`src/rtl/nibble_bank_pkg.sv`:
```
// Shared geometry and FSM state type for the nibble bank writer.
package nibble_bank_pkg;
    localparam int NIB_W   = 4;
    localparam int NUM_NIB = 256;
    localparam int SEL_W   = 8;
    localparam int BANK_W  = NIB_W * NUM_NIB;
    localparam int CNT_W   = SEL_W + 1;

    typedef enum logic [1:0] {
        ST_IDLE  = 2'd0,
        ST_BURST = 2'd1,
        ST_DONE  = 2'd2
    } state_t;
endpackage

```
`src/rtl/nibble_bank_writer_if.sv`:
```
// Write-side handshake bundle: command/data offer with wr_valid, acceptance with wr_ready.
interface nibble_bank_writer_if;
    import nibble_bank_pkg::*;

    logic             wr_valid;
    logic             wr_ready;
    logic             wr_burst;
    logic [SEL_W-1:0] wr_sel;
    logic [SEL_W-1:0] burst_len;
    logic [NIB_W-1:0] wr_data;

    modport master (output wr_valid, wr_burst, wr_sel, burst_len, wr_data, input wr_ready);
    modport slave  (input wr_valid, wr_burst, wr_sel, burst_len, wr_data, output wr_ready);
endinterface

```
`src/rtl/nibble_wr_decode.sv`:
```
// Combinational index-to-one-hot nibble enable; all-zero when en_i is low.
module nibble_wr_decode
    import nibble_bank_pkg::*;
(
    input  logic               en_i,
    input  logic [SEL_W-1:0]   idx_i,
    output logic [NUM_NIB-1:0] onehot_o
);
    always_comb begin
        onehot_o = '0;
        if (en_i) begin
            onehot_o[idx_i] = 1'b1;
        end
    end
endmodule

```
`src/rtl/nibble_bank_writer.sv`:
```
// 256x4 register bank with single and burst writes; writes land one cycle after acceptance,
// wr_ready drops only in the one-cycle DONE state. NIBBLE_READBACK_EN adds a registered read port.
module nibble_bank_writer
    import nibble_bank_pkg::*;
#(
    parameter logic [NIB_W-1:0] FILL_VAL = 4'h0
) (
    input  logic              clk,
    input  logic              reset,
    nibble_bank_writer_if.slave wr,
    output logic [BANK_W-1:0] out,
    output logic              busy,
    output logic              done
`ifdef NIBBLE_READBACK_EN
    ,
    input  logic [SEL_W-1:0]  rd_sel,
    output logic [NIB_W-1:0]  rd_data
`endif
);
    state_t               state_q, state_d;
    logic [SEL_W-1:0]     ptr_q, ptr_d;
    logic [CNT_W-1:0]     rem_q, rem_d;
    logic [BANK_W-1:0]    bank_q;
    logic                 wr_en;
    logic [SEL_W-1:0]     wr_idx;
    logic [NUM_NIB-1:0]   nib_en;

    always_ff @(posedge clk) begin
        if (reset) begin
            state_q <= ST_IDLE;
            ptr_q   <= '0;
            rem_q   <= '0;
        end else begin
            state_q <= state_d;
            ptr_q   <= ptr_d;
            rem_q   <= rem_d;
        end
    end

    always_comb begin
        state_d = state_q;
        ptr_d   = ptr_q;
        rem_d   = rem_q;
        wr_en   = 1'b0;
        wr_idx  = wr.wr_sel;
        case (state_q)
            ST_IDLE: begin
                if (wr.wr_valid) begin
                    if (wr.wr_burst) begin
                        // A zero length encodes a full-bank burst.
                        ptr_d   = wr.wr_sel;
                        rem_d   = (wr.burst_len == '0) ? CNT_W'(NUM_NIB) : {1'b0, wr.burst_len};
                        state_d = ST_BURST;
                    end else begin
                        wr_en = 1'b1;
                    end
                end
            end
            ST_BURST: begin
                if (wr.wr_valid) begin
                    wr_en  = 1'b1;
                    wr_idx = ptr_q;
                    ptr_d  = ptr_q + 8'd1;
                    rem_d  = rem_q - 9'd1;
                    if (rem_q == 9'd1) begin
                        state_d = ST_DONE;
                    end
                end
            end
            ST_DONE: state_d = ST_IDLE;
            default: state_d = ST_IDLE;
        endcase
    end

    nibble_wr_decode u_decode (
        .en_i     (wr_en),
        .idx_i    (wr_idx),
        .onehot_o (nib_en)
    );

    always_ff @(posedge clk) begin
        if (reset) begin
            bank_q <= {NUM_NIB{FILL_VAL}};
        end else begin
            for (int k = 0; k < NUM_NIB; k++) begin
                if (nib_en[k]) begin
                    bank_q[k*NIB_W +: NIB_W] <= wr.wr_data;
                end
            end
        end
    end

    assign out         = bank_q;
    assign busy        = (state_q != ST_IDLE);
    assign done        = (state_q == ST_DONE);
    assign wr.wr_ready = (state_q != ST_DONE);

`ifdef NIBBLE_READBACK_EN
    logic [NIB_W-1:0] rd_data_q;

    always_ff @(posedge clk) begin
        if (reset) begin
            rd_data_q <= FILL_VAL;
        end else begin
            rd_data_q <= bank_q[rd_sel*NIB_W +: NIB_W];
        end
    end

    assign rd_data = rd_data_q;
`endif
endmodule

```
`src/flat_wrapper.sv`:
```
// flat-port wrapper written by rule: the top's interface ports become plain ports
module nibble_bank_writer_flat import nibble_bank_pkg::*;
#(
    parameter logic [NIB_W-1:0] FILL_VAL = 4'h0
)
  (clk, reset, out, busy, done, wr_wr_valid, wr_wr_burst, wr_wr_sel, wr_burst_len, wr_wr_data, wr_wr_ready);
  nibble_bank_writer_if wr_i ();
  input  logic clk;
  input  logic reset;
  output logic [BANK_W-1:0] out;
  output logic busy;
  output logic done;
  input wire logic [$bits(wr_i.wr_valid)-1:0] wr_wr_valid;
  input wire logic [$bits(wr_i.wr_burst)-1:0] wr_wr_burst;
  input wire logic [$bits(wr_i.wr_sel)-1:0] wr_wr_sel;
  input wire logic [$bits(wr_i.burst_len)-1:0] wr_burst_len;
  input wire logic [$bits(wr_i.wr_data)-1:0] wr_wr_data;
  output wire logic [$bits(wr_i.wr_ready)-1:0] wr_wr_ready;
  assign wr_i.wr_valid = wr_wr_valid;
  assign wr_i.wr_burst = wr_wr_burst;
  assign wr_i.wr_sel = wr_wr_sel;
  assign wr_i.burst_len = wr_burst_len;
  assign wr_i.wr_data = wr_wr_data;
  assign wr_wr_ready = wr_i.wr_ready;
  nibble_bank_writer #(.FILL_VAL(FILL_VAL)) u_core (.clk(clk), .reset(reset), .wr(wr_i), .out(out), .busy(busy), .done(done));
endmodule
```
`config.mk`:
```
export PLATFORM = asap7
export DESIGN_NAME = nibble_bank_writer_flat
export DESIGN_NICKNAME = d
export VERILOG_FILES = /design/src/rtl/nibble_bank_pkg.sv /design/src/rtl/nibble_bank_writer_if.sv /design/src/rtl/nibble_wr_decode.sv /design/src/rtl/nibble_bank_writer.sv /design/src/flat_wrapper.sv
export SDC_FILE = /design/constraint.sdc
export NUM_CORES = 2
export LEC_CHECK = 0
export ABC_AREA = 1
export ABC_CLOCK_PERIOD_IN_PS = 320
export BUFFER_PORTS_ARGS = -buffer_cell BUFx2_ASAP7_75t_R
export CAP_MARGIN = 20
export CORE_MARGIN = 1.5
export CORE_UTILIZATION = 51
export CORNER = BC
export DETAILED_ROUTE_END_ITERATION = 10
export GPL_TIMING_DRIVEN = 0
export PLACE_DENSITY = 0.79
export SETUP_SLACK_MARGIN = 20.0
export SYNTH_ARGS = -nofsm -noshare
export SYNTH_HDL_FRONTEND = slang
export SYNTH_HIERARCHICAL = 1
export SYNTH_MINIMUM_KEEP_SIZE = 0
export SYNTH_SLANG_ARGS = --single-unit
```
`constraint.sdc`:
```
# times in ps, capacitances in fF
create_clock -name clk -period 320 [get_ports clk]
set_input_delay 16 -clock clk [delete_from_list [all_inputs] [get_ports clk]]
set_output_delay 16 -clock clk [all_outputs]
set_load 0.5 [all_outputs]
```
* Word-level counts from Yosys, hierarchy flattened
Index checks and enable logic that the tools add are counted.
Storage, ports and cells: register bits 1043
Operators by class: reductions and logical operators 7, add/subtract/negate cells 2, multiplexer cells 23, eq/ne operators 8, order comparisons 2
Operator list (count):
- $mux 256 | 1
- $mux 8 | 5
- $mux 9 | 4
- $pmux 9 s2 | 1
- $pmux 8 s2 | 1
- $eq 9x1->1 const B | 1
- $lt 8x9->1 const B | 1
- $sub 9x1->9 const B | 1
- $add 8x1->8 const B | 1
- $demux 1 s8 | 1
- $ge 8x1->1 const B | 1
- $logic_not 8->1 | 1
- $mux 2 | 4
- $ne 2x2->1 const B | 4
- $reduce_and 4->1 | 2
- $mux 1 | 4
- $pmux 2 s2 | 1
- $reduce_bool 2->1 | 2
- $eq 2x1->1 const B | 1
- $eq 2x2->1 const B | 1
- $logic_not 2->1 | 1
- $ne 2x1->1 const B | 1
- $pmux 1 s2 | 1
- $logic_and 1x1->1 | 1

* Depth between registers and ports, before layout
word-level depth 7, depth in mapped cells 13, gate-level depth less buffers 11

* Modules after synthesis
The synthesis kept the hierarchy.
By module, submodules not included:
- nibble_bank_writer | cells each 4776, sequential area each 304.139 um2, times used 1, area each 609.721 um2
- nibble_wr_decode | cells each 371, sequential area each 0.000 um2, times used 1, area each 46.131 um2

* Least setup slack after synthesis
OpenSTA, ideal clock, no wires.
kind reg-to-reg, start reg u_core.state_q[0], end reg u_core.bank_q[620] (netlist: u_core/out[620]), arrival time 308.9 ps, clock period less this slack 324.1 ps, buffers on the path 2, library setup time 15.2 ps, path slack -4.1 ps, stages on the path, launching flop included 13, cells stage by stage DFFHQNx1 INVx2 AND3x1 INVx1 AO21x1 INVx1 NOR2x2 NAND2x2 BUFx6f NOR3x1 BUFx2 NAND2x1 OA211x2
Between the ends: word-level cells in the longest chain between the ends 7
Ends and longest elaborated chain:
- start: declaration | RTL line nibble_bank_writer.sv:20 | state_t state_q, state_d;
- start signal: assignment | RTL line nibble_bank_writer.sv:34 | state_q <= state_d;
- $eq 2x1->1 (*) | RTL line nibble_bank_writer.sv:46 | case (state_q)
- $mux 8 (*) | RTL line nibble_bank_writer.sv:46
- named net u_core.wr_idx[7] | RTL line nibble_bank_writer.sv:25 | logic [SEL_W-1:0] wr_idx;
- $lt 8x9->1 (implied by the code) or $ge 8x1->1 (tied branches) | RTL line nibble_wr_decode.sv:12 | onehot_o[idx_i] = 1'b1;
- $logic_and 1x1->1 (implied by the code) | RTL line nibble_wr_decode.sv:12
- $mux 1 (implied by the code) | RTL line nibble_wr_decode.sv:12
- $demux 1 s8 (*) | RTL line nibble_wr_decode.sv:12
- $mux 256 (*) | RTL line nibble_wr_decode.sv:11 | if (en_i) begin
- named net u_core.nib_en[155] | RTL line nibble_bank_writer.sv:26 | logic [NUM_NIB-1:0] nib_en;
- end signal: assignment | RTL line nibble_bank_writer.sv:83 | bank_q <= {NUM_NIB{FILL_VAL}};
- end signal: indexed assignment | RTL line nibble_bank_writer.sv:87 | bank_q[k*NIB_W +: NIB_W] <= wr.wr_data;
- end: declaration | RTL line nibble_bank_writer.sv:23 | logic [BANK_W-1:0] bank_q;
The timed path passes the listed nets; every way through them passes the cells marked *. A chain may end at the register's enable or synchronous reset.

* Final worst setup path
start reg u_core.state_q[0], end reg u_core.bank_q[791] (netlist: u_core/out[791])
Same word-level chain as after synthesis.

==> results.md <==
- Outcome: finished clean
- Critical Path End Type: flop
- Crit-path cells: INVx4 -> AND3x4 -> INVx5 -> AO21x1 -> BUFx6f -> INVx1 -> NOR2x2 -> NAND2x1 -> NOR2x1 -> BUFx2 -> NAND2x1 -> OA211x2
- Max incr delay on CP: 49 ps
- Largest family of logic cells by synthesized area: simple AND/OR/NAND/NOR gates
- Final period utilization: 0.925
- 1st-pass router iterations: 5
- Syn avg cell area: 0.127 um2
- Core Footprint: 1280 um2
- Die height: 38.9 um
- Share of cells above drive strength 1: 0.463
- Row count: 132
- Diode count: 0
- CTS tree: done
- Worst-margin pin slew: 65.1 ps
- Fin util: 0.616
- Crit path kind: flop to flop
- First DRT Iteration DRCs: 1558
- TritonCTS Buffers: 52
- Most frequent cells in the layout: 1567 x BUFx2, 1055 x INVx1, 1050 x NAND2x1
- Synth top area cells: DFFHQNx1 46%, OA211x2 18%, NAND2x1 14%
- Simple-Gate Fraction of Synth Area: 0.207
- Post-synthesis adder-cell area fraction: 0
- Detailed-route wire length per cell: 3.35 um
- HP Class: input port to flop
- IO Port Bufs: 1050
- Yosys top cell area share: 0.464
- Cell type with the largest total area after synthesis: DFFHQNx1
- Minimum clock period: 296 ps
- Critical path peak fanout: 8
- HPWL Detailed: 17.4 mm
- Clk Latency, worst-skew pair: 88 ps
- Top-level port count: 1051
- Root buf cell: BUFx8
- Die ar.: 1510 um2
- Post-synthesis compound-gate area fraction: 0.194
- VDD IR-drop max: 6310 uV
- Post-synthesis xor/xnor area fraction: 0.000245
- Die Width: 38.9 um
- DRC: 0
- Post-synth top flop: DFFHQNx1
- Pre-CTS setup slack: -39.0 ps
- Synth Warn #: 34
- Initial cell density of the core: 0.514
- Placer Congestion: 0.629
- Via density: 7.67
- Syn nets: 5171
- Final hold vios: 0
- Max-Cap Viols: 0
- Slew headroom: 0.797
- Global-route wire length before repair: 30.8 mm
- Vias in the first global route: 44189
- CTS sink count: 1043
- Sequential-to-total area share from yosys stat: 0.464
- RSZ-0062 raised after global routing: true
- Vias: 52065
- Critical-path top delay cell: DFFHQNx2
- Crit start category: flop
- Largest net degree at the start of global routing: 27
- Worst EP required: 392 ps
- Mapped Area: 656 um2
- Leak Pwr: 568 nW
- Fmax: 3.38 GHz
- Commonest non-fill, non-tap cell in the layout: BUFx2
- Total wire length: 22.8 mm
- Finish-stage setup viols: 0
- Setup WS post-layout: 23.9 ps
- Synth Instances: 5147
- Clk buf depth: 3
- Non-filler cells, final: 6787
- Seq cells post-synth: 1043
- Critical Path Most Common Cell: NAND2x1
- CP arrival: 368 ps
- Routed Antenna Nets: 0
- Fraction of registers with async set/reset: 0
- Slew Limit Fails: 0
- Netlist cell types: 29
- Layout area overhead: 19.9%
- H-tree level count: 2
- CTS clk-pin slew, worst paths: 16 ps
- Cell area power density: 11900 nW/um2
- GRT Overall Usage: 0.172
- Total gr overflow: 0
- Inst Count DP: 6528
- Final nets: 6442
- Skew final: 14.8 ps
## layer usage
metal	routed length, um	GRT usage
M5	989	0.0439
M4	3770	0.0888
M6	21	0.00121
M3	10500	0.339
M7	0	0
M2	7470	0.369
## path summary, 6_finish.rpt
kind,cells after the start,from,endpoint,slack [ps]
setup / recovery,12,u_core/state_q[0]$_SDFFE_PP0P_,u_core/out[791]$_SDFFE_PP0P_,24
hold reg to reg,3,u_core/rem_q[5]$_SDFFE_PP0P_,u_core/rem_q[5]$_SDFFE_PP0P_,50
hold / removal,7,wr_wr_sel[0],u_core/ptr_q[0]$_SDFFE_PP0P_,10
setup reg to reg,12,u_core/state_q[0]$_SDFFE_PP0P_,u_core/out[791]$_SDFFE_PP0P_,24
## registers in the layout, indices dropped and copies added (netlist names)
register and count:
u_core/out 1024, u_core/ptr_q 8, u_core/rem_q 9, u_core/state_q 2
## metrics by stage
step / hold WS (ps) / total power [mW] / TNS [ps] / area [um2]
2_1_floorplan: 20.6 / 5.58 / 0 / 656
3_3_place_gp: 37.5 / 5.73 / -10922 / 742
3_5_place_dp: 38.2 / 5.73 / -12613 / 742
4_1_cts: 1.53 / 9.35 / 0 / 780
5_1_grt: 3.28 / 9.51 / 0 / 787
6_report: 10.2 / 9.38 / 0 / 787
## Yosys cell counts, types with 4 or more instances
cell type / instances
AND2x2: 6
AND2x4: 4
AND3x1: 11
AO21x1: 21
AOI211x1: 5
AOI21x1: 20
BUFx2: 487
BUFx3: 11
BUFx4f: 15
BUFx6f: 22
DFFHQNx1: 1043
INVx1: 1057
INVx2: 10
NAND2x1: 1056
NAND2x2: 13
NAND3x1: 9
NAND3x2: 10
NOR2x1: 163
NOR2x2: 31
NOR3x1: 99
OA211x2: 1026
OA21x2: 9
OAI21x1: 11
## power breakdown
part / switching [mW] / internal (mW) / total [mW]
combinational: 0.497 / 0.211 / 0.708
clock: 1.77 / 1.96 / 3.73
sequential: 0.0102 / 4.93 / 4.94
## critical path: cells and delay by family, from the launching register on
kind	cells	cell delay, ps
AOI/OAI and AO/OA	2	39
buffers and inverters	5	72
DFF	1	49
and+or+nand+nor	5	110
## logic make-up after synthesis
group | Yosys count
buffers and inverters | 1605
AND/OR/NAND/NOR | 1405
AO/OA/AOI/OAI | 1093
flip-flops | 1043
XOR/XNOR | 1
## timing repair
| item | 4_1_cts | 5_1_grt |
|---|---|---|
| endpoints found under the hold margin | 45 | 0 |
| hold buffers | 101 | 0 |
| cloned | 1 | 3 |
| setup buffers | 46 | 16 |
| setup endpoints to repair | 1010 | 674 |
| pin swaps | 30 | 22 |
| gates resized for setup | 74 | 126 |
## final cells by class
type / count / area (um2)
fillers: 6600 / 489
flip-flops and latches: 1043 / 304
multi-input cells: 2499 / 265
repair buffers: 1217 / 91.0
inverters: 1068 / 47.1
plain buffers: 537 / 46.1
clock buffers: 82 / 22.0
well taps: 331 / 9.65
clock inverters: 10 / 1.15
(Power assumes the default switching activity.)
